File: config.mk
export PLATFORM = asap7
export DESIGN_NAME = cp0_exc_unit
export DESIGN_NICKNAME = d
export VERILOG_FILES = /design/src/rtl/cp0_exc_unit.sv
export SDC_FILE = /design/constraint.sdc
export NUM_CORES = 1
export LEC_CHECK = 0
export ABC_AREA = 0
export BUFFER_PORTS_ARGS = -buffer_cell BUFx4_ASAP7_75t_R
export CAP_MARGIN = 15
export CELL_PAD_IN_SITES_DETAIL_PLACEMENT = 1
export CELL_PAD_IN_SITES_GLOBAL_PLACEMENT = 1
export CORE_MARGIN = 1
export CORE_UTILIZATION = 45
export CORNER = TC
export DETAILED_ROUTE_END_ITERATION = 7
export PLACE_DENSITY = 0.84
export SLEW_MARGIN = 20
export SYNTH_ARGS = -nofsm -noshare
export SYNTH_HDL_FRONTEND = slang
export SYNTH_SLANG_ARGS = --single-unit
File: constraint.sdc
# times in ps, capacitances in fF
create_clock -name clk -period 430 [get_ports clk]
set_input_delay 43 -clock clk [delete_from_list [all_inputs] [get_ports clk]]
set_output_delay 43 -clock clk [all_outputs]
set_load 3 [all_outputs]
File: src/rtl/cp0_exc_unit.sv
// CP0 register file and precise-exception commit unit for the 5-stage MIPS core.
// Commits interrupts, exceptions, ERET and MTC0 from the MEM stage; drives flush and redirect.
module cp0_exc_unit (
  input  logic        clk,
  input  logic        rst,
  input  logic        MEM_valid,
  input  logic        MEM_Exception,
  input  logic [4:0]  MEM_ExcCode,
  input  logic        MEM_isBD,
  input  logic [31:0] MEM_PC,
  input  logic [31:0] badvaddr,
  input  logic        MEM_eret_flush,
  input  logic        MEM_CP0WrEn,
  input  logic [7:0]  MEM_CP0Addr,
  input  logic [31:0] MEM_GPR_RT,
  input  logic [5:0]  ext_int,
  output logic [31:0] CP0Out,
  output logic        flush,
  output logic [31:0] redirect_pc,
  output logic [31:0] EPC_out
);

  localparam logic [31:0] ExcVector    = 32'hBFC0_0380;
  localparam logic [7:0]  AddrBadVAddr = 8'h40;
  localparam logic [7:0]  AddrCount    = 8'h48;
  localparam logic [7:0]  AddrCompare  = 8'h58;
  localparam logic [7:0]  AddrStatus   = 8'h60;
  localparam logic [7:0]  AddrCause    = 8'h68;
  localparam logic [7:0]  AddrEpc      = 8'h70;
  localparam logic [4:0]  ExcAdEL      = 5'd4;
  localparam logic [4:0]  ExcAdES      = 5'd5;

  logic [31:0] badvaddr_q, badvaddr_d;
  logic [31:0] count_q, count_d;
  logic [31:0] compare_q, compare_d;
  logic [31:0] epc_q, epc_d;
  logic [7:0]  im_q, im_d;
  logic        exl_q, exl_d;
  logic        ie_q, ie_d;
  logic        bd_q, bd_d;
  logic        ti_q, ti_d;
  logic        tick_q, tick_d;
  logic [5:0]  ip_hw_q, ip_hw_d;
  logic [1:0]  ip_sw_q, ip_sw_d;
  logic [4:0]  exc_code_q, exc_code_d;

  logic [31:0] status_val, cause_val;
  logic        int_pending, exc_commit, eret_commit, flush_raw, cp0_we;
  logic [4:0]  commit_code;

  assign status_val = {9'd0, 1'b1, 6'd0, im_q, 6'd0, exl_q, ie_q};
  assign cause_val  = {bd_q, ti_q, 14'd0, ip_hw_q, ip_sw_q, 1'b0, exc_code_q, 2'b00};

  assign int_pending = ie_q & ~exl_q & (|({ip_hw_q, ip_sw_q} & im_q));
  assign exc_commit  = MEM_valid & (int_pending | MEM_Exception);
  assign eret_commit = MEM_valid & ~exc_commit & MEM_eret_flush;
  assign flush_raw   = exc_commit | eret_commit;
  assign commit_code = int_pending ? 5'd0 : MEM_ExcCode;
  assign cp0_we      = MEM_valid & MEM_CP0WrEn & ~flush_raw;

  // State is held in reset anyway; gating only the output keeps rst off the D paths.
  assign flush       = rst & flush_raw;
  assign redirect_pc = exc_commit ? ExcVector : epc_q;
  assign EPC_out     = epc_q;

  always_comb begin
    CP0Out = 32'd0;
    case (MEM_CP0Addr)
      AddrBadVAddr: CP0Out = badvaddr_q;
      AddrCount:    CP0Out = count_q;
      AddrCompare:  CP0Out = compare_q;
      AddrStatus:   CP0Out = status_val;
      AddrCause:    CP0Out = cause_val;
      AddrEpc:      CP0Out = epc_q;
      default:      CP0Out = 32'd0;
    endcase
  end

  always_comb begin
    badvaddr_d = badvaddr_q;
    compare_d  = compare_q;
    epc_d      = epc_q;
    im_d       = im_q;
    exl_d      = exl_q;
    ie_d       = ie_q;
    bd_d       = bd_q;
    ip_sw_d    = ip_sw_q;
    exc_code_d = exc_code_q;
    tick_d     = ~tick_q;
    count_d    = tick_q ? count_q + 32'd1 : count_q;
    ti_d       = ti_q | ((count_q == compare_q) && (compare_q != 32'd0));
    ip_hw_d    = {ext_int[5] | ti_q, ext_int[4:0]};

    if (exc_commit) begin
      // A nested exception keeps the original return point.
      if (!exl_q) begin
        epc_d = MEM_isBD ? MEM_PC - 32'd4 : MEM_PC;
        bd_d  = MEM_isBD;
      end
      exl_d      = 1'b1;
      exc_code_d = commit_code;
      if (commit_code == ExcAdEL || commit_code == ExcAdES) begin
        badvaddr_d = badvaddr;
      end
    end

    if (eret_commit) begin
      exl_d = 1'b0;
    end

    if (cp0_we) begin
      case (MEM_CP0Addr)
        AddrCount:   count_d = MEM_GPR_RT;
        AddrCompare: begin
          compare_d = MEM_GPR_RT;
          ti_d      = 1'b0;
        end
        AddrStatus:  begin
          im_d  = MEM_GPR_RT[15:8];
          exl_d = MEM_GPR_RT[1];
          ie_d  = MEM_GPR_RT[0];
        end
        AddrCause:   ip_sw_d = MEM_GPR_RT[9:8];
        AddrEpc:     epc_d   = MEM_GPR_RT;
        default:     ;
      endcase
    end
  end

  always_ff @(posedge clk or negedge rst) begin
    if (!rst) begin
      badvaddr_q <= 32'd0;
      count_q    <= 32'd0;
      compare_q  <= 32'd0;
      epc_q      <= 32'd0;
      im_q       <= 8'd0;
      exl_q      <= 1'b0;
      ie_q       <= 1'b0;
      bd_q       <= 1'b0;
      ti_q       <= 1'b0;
      tick_q     <= 1'b0;
      ip_hw_q    <= 6'd0;
      ip_sw_q    <= 2'd0;
      exc_code_q <= 5'd0;
    end else begin
      badvaddr_q <= badvaddr_d;
      count_q    <= count_d;
      compare_q  <= compare_d;
      epc_q      <= epc_d;
      im_q       <= im_d;
      exl_q      <= exl_d;
      ie_q       <= ie_d;
      bd_q       <= bd_d;
      ti_q       <= ti_d;
      tick_q     <= tick_d;
      ip_hw_q    <= ip_hw_d;
      ip_sw_q    <= ip_sw_d;
      exc_code_q <= exc_code_d;
    end
  end

endmodule

# [After elaboration in Yosys (flattened, before gate mapping)]
# Cells that the tools add are included.
[word_totals] elab_cells=67 register_bits=154 in_bits=122
[op_classes] mux=17 n_addsub=2 n_bitwise=17 eq_ne=9 reduce_logical=9
[ops] op="$mux 32" n=9
[ops] op="$pmux 32 s6" n=1
[ops] op="$eq 8x7->1 const B" n=6
[ops] op="$add 32x1->32 const B" n=1
[ops] op="$eq 32x32->1" n=1
[ops] op="$reduce_bool 32->1" n=1
[ops] op="$sub 32x3->32 const B" n=1
[ops] op="$eq 5x3->1 const B" n=2
[ops] op="$reduce_and 2->1" n=5
[ops] op="$and 1x1->1" n=8
[ops] op="$and 8x8->8" n=1
[ops] op="$reduce_or 8->1" n=1
[ops] op="$mux 1" n=6
[ops] op="$mux 5" n=1
[ops] op="$not 1->1" n=4
[ops] op="$or 1x1->1" n=4
[ops] op="$logic_and 1x1->1" n=1
[ops] op="$logic_or 1x1->1" n=1

# [Longest topological paths before layout]
# Gate-level depths: netlist (run 1).
[logic_depth] word_depth=12 depth_mapped=9 mapped_depth_nobuf=6

# [Worst setup path before layout (run 1)]
# OpenSTA, ideal clock, no wires.
[synth_path] path_type="reg2reg" start="register count_q[0]" end="register count_q[31]" setup_slack_ps=66.5 n_path_buf=1 synth_period_minus_slack_ps=363.5 t_arrival_ps=344.7 setup_time_ps=18.8 required_ps=411.2 stages_incl_launch_ff=8 path_cell_list="DFFASRHQNx1 > OR5x1 > OR3x2 > OR3x1 > BUFx6f > OR5x1 > XOR2x2 > AO21x2"
[synth_between] elab_chain_len=4
[synth_rtl] element="start, declared" line_no="34" rtl="logic [31:0] count_q, count_d;"
[synth_rtl] element="start signal, assigned" line_no="147" rtl="count_q <= count_d;"
[synth_rtl] element="$add 32x1->32 *" line_no="90" rtl="count_d = tick_q ? count_q + 32'd1 : count_q;"
[synth_rtl] element="$mux 32 *" line_no="90"
[synth_rtl] element="$mux 32" line_no="112" rtl="case (MEM_CP0Addr)"
[synth_rtl] element="$mux 32 *" line_no="111" rtl="if (cp0_we) begin"
[synth_rtl] element="via count_d[31]" line_no="34"
# The timed path passes the listed nets; every way through them passes the cells marked *.
# A chain may end at the register's enable or synchronous reset.

# [Final worst setup path (run 1)]
[layout_path] start="register ip_hw_q[2]" end="output redirect_pc[11]"
[layout_between] elab_chain_len=6
[layout_rtl] element="start, declared" line_no="43" rtl="logic [5:0] ip_hw_q, ip_hw_d;"
[layout_rtl] element="start signal, assigned" line_no="156" rtl="ip_hw_q <= ip_hw_d;"
[layout_rtl] element="$and 8x8->8" line_no="54" rtl="assign int_pending = ie_q & ~exl_q & (|({ip_hw_q, ip_sw_q} & im_q));"
[layout_rtl] element="$reduce_or 8->1" line_no="54"
[layout_rtl] element="$and 1x1->1" line_no="54"
[layout_rtl] element="$or 1x1->1" line_no="55" rtl="assign exc_commit = MEM_valid & (int_pending | MEM_Exception);"
[layout_rtl] element="$and 1x1->1" line_no="55"
[layout_rtl] element="$mux 32" line_no="63" rtl="assign redirect_pc = exc_commit ? ExcVector : epc_q;"
[layout_rtl] element="end, declared" line_no="19" rtl="output logic [31:0] redirect_pc,"
# Every way passes these cells.

==> results.py, run 1 <==
metrics = {
    "timing": {
        "max_slew_margin_pct": 40.89,
        "setup_viol": 0,
        "rsz0062_at_grt": "no",
        "tns_ps": 0,
        "max_freq_mhz": 2400,
        "finClkSkew_ps": 6.656,
        "whs_ps": 3.869,
        "fin_crit_ps": 416.6,
        "hold_violations": 0,
        "layout_worst_path_cycle_share_pct": 96.89,
        "slew_violations": 0,
        "worst_slew_pin_slew_ps": 189.2,
    },
    "placement": {
        "gp_congestion": 0.6112,
        "port-buffer-count": 218,
        "hpwl_um": 3068,
    },
    "setup_path": {
        "crit_chain": "OA22x2, AND4x2, OR2x6, AO21x1, BUFx5, AND2x2, BUFx4",
        "max_stage_delay_ps": 63,
        "critical_path_required_ps": 387,
        "startpoint_type": "flop",
        "critPathSlowestCell": "DFFASRHQNx1",
        "worstPathArrival_ps": 374,
        "crit_fanout": 21,
        "end_kind": "primary output",
        "crit_type": "flop to primary output",
    },
    "cts": {
        "cts_sinks": 154,
        "cts.clk_slew.worst_paths_ps": 16,
        "cts_root_buf": "BUFx4",
        "clockBufferDepth": 2,
        "numCtsBuffers": 17,
        "clock_latency_ps": 87,
        "tritoncts": "done",
        "cts.htree.levels": 4,
    },
    "pwr": {
        "power_density_mw_per_mm2": 6922,
        "leakagePower_nw": 158.2,
        "ir_drop_mv": 2.375,
    },
    "global_route": {
        "grt_overflow": 0,
        "grt_pass1_vias": 10930,
        "grt_pass1_wl_um": 6223,
        "grt_max_degree": 65,
        "track_usage_pct": 13.08,
    },
    "synth": {
        "async_flop_share_pct": 100.0,
        "yosysTopAreaCell": "DFFASRHQNx1",
        "yosys.area.top_type_share_pct": 42.10,
        "syn_inst": 953,
        "synthSimpleGateAreaFrac_pct": 21.61,
        "yosys_warnings": 1,
        "netlist_area_um2": 138.7,
        "synth_xor_area_share_pct": 8.453,
        "yosys.cell_types.count": 32,
        "ys_seq_area_share_pct": 42.10,
        "synth_compound_area_share_pct": 22.58,
        "synth.area.top_cells": "DFFASRHQNx1 42%, AO21x1 8.7%, XOR2x2 6.8%",
        "synth-seq-cells": 154,
        "syn_avg_cell_area_um2": 0.1455,
        "synth_comb_area_leader": "compound AO/OA/AOI/OAI gates",
        "synthAdderAreaFrac_pct": 0,
        "synthFlopType": "DFFASRHQNx1",
    },
    "route": {
        "viasPerCell": 7.499,
        "vias": 11860,
        "drt_pass1_iterations": 4,
        "wl_per_cell_um": 2.659,
        "drt_wl_total_um": 4207,
        "drc_errors": 0,
        "drt_iter0_markers": 337,
        "drt.antenna.violating_nets": 0,
    },
    "layout": {
        "most-common-layout-cells": "219 x BUFx4, 154 x DFFASRHQNx1, 154 x TIEHIx1",
        "nets": 1564,
        "diodes": 0,
        "final_common_cell": "BUFx4",
        "fillerInstances": 2177,
        "syn_to_final_growth_pct": 33.00,
        "drive_gt1_share_pct": 43.26,
    },
    "run": {
        "cap_viol_max_count": 0,
    },
    "outcome": {
        "status": "completed",
    },
    "floorplanning": {
        "ioPinCount": 219,
        "core_area_um2": 302.3,
        "die_w_um": 19.55,
        "fp-row-count": 64,
        "die_area_um2": 382.4,
        "die_h_um": 19.55,
        "initial_utilization_pct": 45.87,
    },
    "min_path": {
        "hp-class": "primary input to flop",
    },
}
[registers in the layout, summed over array words and instances (netlist names), 2 cells and up]
signal,count
EPC_out,32
badvaddr_q,32
compare_q,32
count_q,32
im_q,8
ip_hw_q,6
exc_code_q,5
ip_sw_q,2
[path summary, 6_finish.rpt]
path	cells past startpoint	slack, ps	end	from
max	7	13	redirect_pc[11]	ip_hw_q[2]
max reg2reg	6	40	count_q[28]	count_q[1]
min	3	4	badvaddr_q[19]	badvaddr[19]
min in group asynchronous	3	11	count_q[18]	rst
min reg2reg	0	62	tick_q	tick_q
max in group asynchronous	3	343	EPC_out[12]	rst
[stage by stage]
step                utilization [%]  instances  area [µm²]  setup WS (ps)  total power [mW]
finish                        61.00       1582       184.4          13.37             1.277
global placement              55.98       1414       169.2          54.29            0.8837
global route                  61.00       1582       184.4          4.508             1.310
CTS                           60.51       1563       182.9         0.6035             1.270
detailed placement            55.98       1414       169.2          48.70            0.8892
floorplan                         -       1106       145.4          66.50            0.7302
[cell type report]
class | instances | area (µm²) | area share (%)
clock buffer | 22 | 3.966 | 2.150
clock inverter | 9 | 0.8019 | 0.4348
inverter | 53 | 2.318 | 1.257
multi-input combinational | 680 | 73.10 | 39.64
sequential | 154 | 58.38 | 31.65
tap | 128 | 3.732 | 2.024
tie | 154 | 6.736 | 3.652
timing repair buffer | 382 | 35.40 | 19.19
[power by group]
group | switching [mW] | internal [mW] | leakage, nW
Combinational | 0.180 | 0.228 | 123
Sequential | 0.0638 | 0.435 | 28.4
Clock | 0.173 | 0.197 | 6.73
Total | 0.417 | 0.860 | 158
[cells in the mapped netlist (6+ instances only)]
cell and number:
DFFASRHQNx1 154, OR4x1 35, XNOR2x2 13, OR5x1 18, OA222x2 8, NAND2x1 62, INVx1 53, OR3x1 37
OA22x2 44, AND2x2 42, OA211x2 23, OR2x2 14, NOR2x1 82, AND3x1 24, AND4x1 6, OAI21x1 16
AO21x1 138, AO22x1 7, OA21x2 10, XOR2x2 59, OAI22x1 24, BUFx2 56, BUFx3 8
[repair_timing]
item / CTS / global route
setup buffers: 11 / 8
pin swaps: 0 / 2
hold buffers: 107 / 11
hold endpoints to repair: 184 / 11
gates resized for setup: 6 / 0
setup endpoints to repair: 32 / 29
[routing by layer]
| layer | GRT usage, % | wire, µm |
|---|---|---|
| M2 | 30.27 | 1502 |
| M3 | 26.54 | 2068 |
| M4 | 4.152 | 499 |
| M5 | 2.965 | 133 |
| M6 | 0 | 4 |
| M7 | 0 | 0 |
[logic make-up after synthesis]
group,after synthesis
other cells,1
simple gates,327
compound gates,280
buf+inv,118
flops,154
xor+xnor,73
[critical path, delay by kind of cell (launching register included)]
family	cells	cell delay (ps)
AOI/OAI and AO/OA	2	48
buffers and inverters	2	60
DFF	1	63
and+or+nand+nor	3	102
No activity file was read; power rests on OpenSTA's default activity.
==> run 2, diff against run 1 <==
--- a/config.mk
+++ b/config.mk
@@ -6,15 +6,16 @@
 export NUM_CORES = 1
 export LEC_CHECK = 0
 export ABC_AREA = 0
-export BUFFER_PORTS_ARGS = -buffer_cell BUFx4_ASAP7_75t_R
 export CAP_MARGIN = 15
 export CELL_PAD_IN_SITES_DETAIL_PLACEMENT = 1
 export CELL_PAD_IN_SITES_GLOBAL_PLACEMENT = 1
 export CORE_MARGIN = 1
-export CORE_UTILIZATION = 45
+export CORE_UTILIZATION = 51
 export CORNER = TC
 export DETAILED_ROUTE_END_ITERATION = 7
+export DONT_BUFFER_PORTS = 1
 export PLACE_DENSITY = 0.84
+export SETUP_SLACK_MARGIN = 2.0
 export SLEW_MARGIN = 20
 export SYNTH_ARGS = -nofsm -noshare
 export SYNTH_HDL_FRONTEND = slang
==> results.py, run 2 (same netlist as run 1, synthesis figures left out) <==
metrics = {
    "outcome": {
        "status": "completed",
    },
    "pwr": {
        "p_int_uw": 806.7,
        "net-switching-power_uw": 436.7,
        "pwr-share-seq_pct": 40.2,
        "swShare_pct": 35.12,
        "ir_drop_mv": 3.487,
        "comb_power_share_pct": 29.7,
        "pwr-share-clk_pct": 30.1,
        "power_density_mw_per_mm2": 7126,
        "leakagePower_nw": 142.6,
    },
    "global_route": {
        "grt_pass1_vias": 10880,
        "grt_max_degree": 155,
        "m4_usage_pct": 6.593,
        "m2_usage_pct": 33.28,
        "top_usage_layer": "M2",
        "track_usage_pct": 15.08,
        "grt_use_m3_pct": 30.61,
        "grt_pass1_wl_um": 6420,
        "grt_overflow": 0,
    },
    "setup_path": {
        "critPathTopFamily": "simple AND/OR/NAND/NOR gates",
        "crit_type": "flop to primary output",
        "rrSetupSlack_ps": 38,
        "max_stage_delay_ps": 67,
        "crit_fanout": 15,
        "cp_num_buf_inv": 1,
        "critPathSlowestCell": "DFFASRHQNx1",
        "crit_chain": "OA22x2, AND4x2, OR2x6, AO21x1, BUFx4f, AND2x2",
        "r2r_cells": 6,
        "end_kind": "primary output",
        "crit_cells": 6,
        "worstPathArrival_ps": 375,
        "critical_path_required_ps": 387,
        "startpoint_type": "flop",
    },
    "timing": {
        "rsz0062_at_grt": "no",
        "slew_violations": 0,
        "tns_ps": 0,
        "setup_viol": 0,
        "hold_violations": 0,
        "fin_ws_ps": 12.49,
        "max_freq_mhz": 2395,
        "layout_worst_path_cycle_share_pct": 97.10,
        "fin_crit_ps": 417.5,
        "finClkSkew_ps": 7.965,
        "worst_slew_pin_slew_ps": 142.8,
        "max_slew_margin_pct": 55.37,
    },
    "floorplanning": {
        "die_h_um": 18.49,
        "die_w_um": 18.49,
        "initial_utilization_pct": 52.14,
        "core_area_um2": 265.9,
        "die_area_um2": 341.8,
        "fp-row-count": 60,
        "ioPinCount": 219,
    },
    "route": {
        "drt_pass1_iterations": 4,
        "dr_wl_m4_um": 742,
        "drc_errors": 0,
        "viasPerCell": 8.073,
        "drt.antenna.violating_nets": 0,
        "drt_iter0_markers": 326,
        "dr_wl_m3_um": 2360,
        "wl_per_cell_um": 3.114,
        "drt_wl_total_um": 4712,
        "vias": 12220,
        "wl_m2_um": 1438,
    },
    "cts": {
        "cts.htree.levels": 4,
        "clock_latency_ps": 89,
        "tritoncts": "done",
        "clockBufferDepth": 2,
        "cts_sinks": 154,
        "cts_root_buf": "BUFx4",
        "numCtsBuffers": 17,
        "cts.clk_slew.worst_paths_ps": 23,
    },
    "placement": {
        "place_ws_ps": 53.07,
        "port-buffer-count": 0,
        "hpwl_um": 2887,
        "gp_congestion": 0.5989,
        "dp.cells": 1189,
    },
    "layout": {
        "final_common_cell": "BUFx2",
        "most-common-layout-cells": "272 x BUFx2, 154 x DFFASRHQNx1, 154 x TIEHIx1",
        "syn_to_final_growth_pct": 25.84,
        "fillerInstances": 1992,
        "final_cells": 1513,
        "nets": 1503,
        "finish.utilization_pct": 65.62,
        "drive_gt1_share_pct": 40.78,
        "diodes": 0,
    },
    "min_path": {
        "hp-class": "primary input to flop",
        "hold-path-cell-count": 4,
    },
    "run": {
        "cap_viol_max_count": 0,
    },
}
[run 2: cell count changes in the layout (fill, tap and decap cells not counted), moves of 2 or more]
cell	previous run	this run
BUFx24	0	2
BUFx5	2	0
BUFx3	37	42
BUFx4	219	1
BUFx2	121	272
BUFx6f	6	4
AND2x4	0	9
INVx4	5	3
AND2x2	42	33
BUFx10	18	16
INVx6	1	4
[run 2: path summary, 6_finish.rpt]
kind,start,to
hold reg to reg,tick_q,tick_q
setup / recovery,im_q[0],redirect_pc[21]
min in group asynchronous,rst,badvaddr_q[28]
hold / removal,MEM_ExcCode[1],exc_code_q[1]
max in group asynchronous,rst,count_q[11]
setup reg to reg,tick_q,count_q[28]
[run 2: layout make-up]
cell class	instances	area [µm²]	area share [%]
timing repair buffer	321	25.18	14.43
tap	120	3.499	2.005
clock buffer	19	3.616	2.072
inverter	53	2.318	1.328
tie	154	6.736	3.860
clock inverter	12	1.152	0.6600
sequential	154	58.38	33.45
multi-input combinational	680	73.63	42.19
[run 2: power groups by stage]
| stage | Sequential, mW | Combinational [mW] | Clock [mW] |
|---|---|---|---|
| floorplan | 0.493 | 0.237 | 0 |
| global placement | 0.503 | 0.257 | 0 |
| detailed placement | 0.504 | 0.261 | 0 |
| CTS | 0.496 | 0.339 | 0.368 |
| global route | 0.501 | 0.381 | 0.386 |
| finish | 0.500 | 0.369 | 0.375 |
[run 2: timing repair]
action / 4_1_cts / 5_1_grt
endpoints found under the setup margin: 29 / 26
hold endpoints to repair: 306 / 68
setup buffers: 0 / 19
hold buffers: 243 / 29
[run 2: stage by stage]
stage | hold slack [ps] | power (mW) | instance area [µm²]
after detailed placement | 24.53 | 0.7642 | 146.6
after CTS | 0.009728 | 1.203 | 169.3
after global placement | 25.14 | 0.7601 | 146.6
final | 2.714 | 1.244 | 174.5
after floorplan | 21.84 | 0.7302 | 145.4
after global routing | 0.6043 | 1.268 | 174.5
[run 2: tightest hold or removal path, stage by stage]
cell and delay (ps):
BUFx2 15, AND3x1 14, BUFx2 18, AO21x1 18
[run 2: per-layer routing]
metal	share of wire (%)	vias up
M7	0	-
M6	0	0
M5	3.6	0
M4	16	165
M3	50	1223
M2	31	6755
M1	-	4072
==> run 3, diff against run 2 <==
--- a/config.mk
+++ b/config.mk
@@ -15,6 +15,7 @@
 export DETAILED_ROUTE_END_ITERATION = 7
 export DONT_BUFFER_PORTS = 1
 export PLACE_DENSITY = 0.84
+export RECOVER_POWER = 50
 export SETUP_SLACK_MARGIN = 2.0
 export SLEW_MARGIN = 20
 export SYNTH_ARGS = -nofsm -noshare
==> results.py, run 3 (same netlist as run 1, synthesis figures left out) <==
metrics = {
    "layout": {
        "most-common-layout-cells": "275 x BUFx2, 154 x DFFASRHQNx1, 154 x TIEHIx1",
        "nets": 1503,
        "syn_to_final_growth_pct": 25.24,
        "diodes": 0,
        "final_common_cell": "BUFx2",
        "drive_gt1_share_pct": 40.78,
    },
    "outcome": {
        "status": "complete, but fails checks",
        "violations": "slew limit",
    },
    "floorplanning": {
        "ioPinCount": 219,
        "initial_utilization_pct": 52.14,
        "fp-row-count": 60,
        "die_area_um2": 341.8,
        "die_h_um": 18.49,
        "core_area_um2": 265.9,
        "die_w_um": 18.49,
    },
    "global_route": {
        "grt_overflow": 0,
        "grt_pass1_vias": 10880,
        "grt_pass1_wl_um": 6420,
        "track_usage_pct": 15.08,
        "grt_max_degree": 155,
    },
    "timing": {
        "layout_worst_path_cycle_share_pct": 97.48,
        "finClkSkew_ps": 7.909,
        "hold_violations": 0,
        "worst_slew_pin_slew_ps": 324.7,
        "rsz0062_at_grt": "no",
        "fin_ws_ps": 10.84,
        "slew_violations": 26,
        "setup_viol": 0,
        "fin_crit_ps": 419.2,
        "max_slew_margin_pct": -1.456,
        "max_freq_mhz": 2386,
        "tns_ps": 0,
    },
    "route": {
        "wl_per_cell_um": 3.112,
        "dr_wl_m3_um": 2354,
        "wl_m2_um": 1435,
        "vias": 12250,
        "drt_iter0_markers": 341,
        "dr_wl_m4_um": 748,
        "drc_errors": 0,
        "viasPerCell": 8.095,
        "drt.antenna.violating_nets": 0,
        "drt_pass1_iterations": 4,
        "drt_wl_total_um": 4708,
    },
    "placement": {
        "gp_congestion": 0.5989,
        "place_ws_ps": 53.07,
        "hpwl_um": 2887,
        "port-buffer-count": 0,
    },
    "setup_path": {
        "crit_fanout": 15,
        "crit_chain": "OA22x2, AND4x2, OR2x6, AO21x1, BUFx4f, AND2x2",
        "critPathTopFamily": "simple AND/OR/NAND/NOR gates",
        "critPathSlowestCell": "DFFASRHQNx1",
        "critical_path_required_ps": 387,
        "end_kind": "primary output",
        "max_stage_delay_ps": 67,
        "r2r-start": "tick_q",
        "r2r-end": "count_q[28]",
        "r2r_cells": 6,
        "worstPathArrival_ps": 376,
        "startpoint_type": "flop",
        "crit_type": "flop to primary output",
        "rrSetupSlack_ps": 37,
        "cp_num_buf_inv": 1,
    },
    "cts": {
        "cts_root_buf": "BUFx4",
        "cts_sinks": 154,
        "clock_latency_ps": 89,
        "tritoncts": "done",
        "cts.htree.levels": 4,
        "cts.clk_slew.worst_paths_ps": 23,
        "clockBufferDepth": 2,
        "numCtsBuffers": 17,
    },
    "min_path": {
        "hold-path-endpoint": "exc_code_q[1]",
        "hold-path-cell-count": 4,
        "hp-class": "primary input to flop",
        "hold_start": "MEM_ExcCode[1]",
    },
    "pwr": {
        "ir_drop_mv": 3.493,
        "power_density_mw_per_mm2": 7150,
        "leakagePower_nw": 141.1,
    },
    "run": {
        "cap_viol_max_count": 0,
    },
}
-- run 3: cell count changes in the layout (fill, tap and decap cells not counted) --
| cell | delta |
|---|---|
| BUFx2 | +3 |
| BUFx24 | -2 |
| BUFx8 | -1 |
-- run 3: worst max path at each step --
stage | cells after the start | startpoint | to | slack, ps
2_1_floorplan | 7 | count_q[0] | count_q[31] | 67
3_3_place_gp | 6 | tick_q | count_q[31] | 59
3_5_place_dp | 6 | tick_q | count_q[28] | 53
4_1_cts | 6 | ip_sw_q[0] | redirect_pc[21] | 7
5_1_grt | 6 | im_q[0] | redirect_pc[21] | 2
6_report | 6 | im_q[0] | redirect_pc[21] | 11
-- run 3: tightest hold or removal path, cell delays in order --
cell and delay [ps]:
BUFx2 15, AND3x1 14, BUFx2 17, AO21x1 18
-- run 3: per-layer routing --
layer / global-route usage, % / part of all wire [%]
M2: 33.28 / 30
M3: 30.61 / 50
M4: 6.593 / 16
M5: 3.605 / 3.5
M6: 0 / 0.042
M7: 0 / 0
-- run 3: what timing repair did --
| action | 4_1_cts | 5_1_grt |
|---|---|---|
| setup endpoints to repair | 29 | 26 |
| hold buffers | 243 | 29 |
| hold endpoints to repair | 306 | 68 |
| setup buffers | 0 | 19 |
-- run 3: area by class of cell --
class / instances / area, µm²
fillers: 1996 / 92.26
multi-input cells: 680 / 73.63
flip-flops and latches: 154 / 58.38
repair buffers: 321 / 24.35
tie cells: 154 / 6.736
clock buffers: 19 / 3.616
well taps: 120 / 3.499
inverters: 53 / 2.318
clock inverters: 12 / 1.152
-- run 3: power by group --
group          total, mW  switching, mW  leakage [nW]  internal, mW
clock network      0.375          0.187          6.74         0.188
logic              0.366          0.184           106         0.182
registers          0.500         0.0653          28.4         0.435
-- run 3: stage by stage --
step                      utilization, %  cells  hold WS [ps]  total power, mW  instance area, µm²
after floorplan                        -   1106         21.84           0.7302               145.4
after global placement             55.11   1189         25.14           0.7601               146.6
after detailed placement           55.11   1189         24.53           0.7642               146.6
after CTS                          63.65   1463      0.009728            1.203               169.3
after global routing               65.31   1513        0.6043            1.265               173.7
final                              65.31   1513         2.762            1.242               173.7
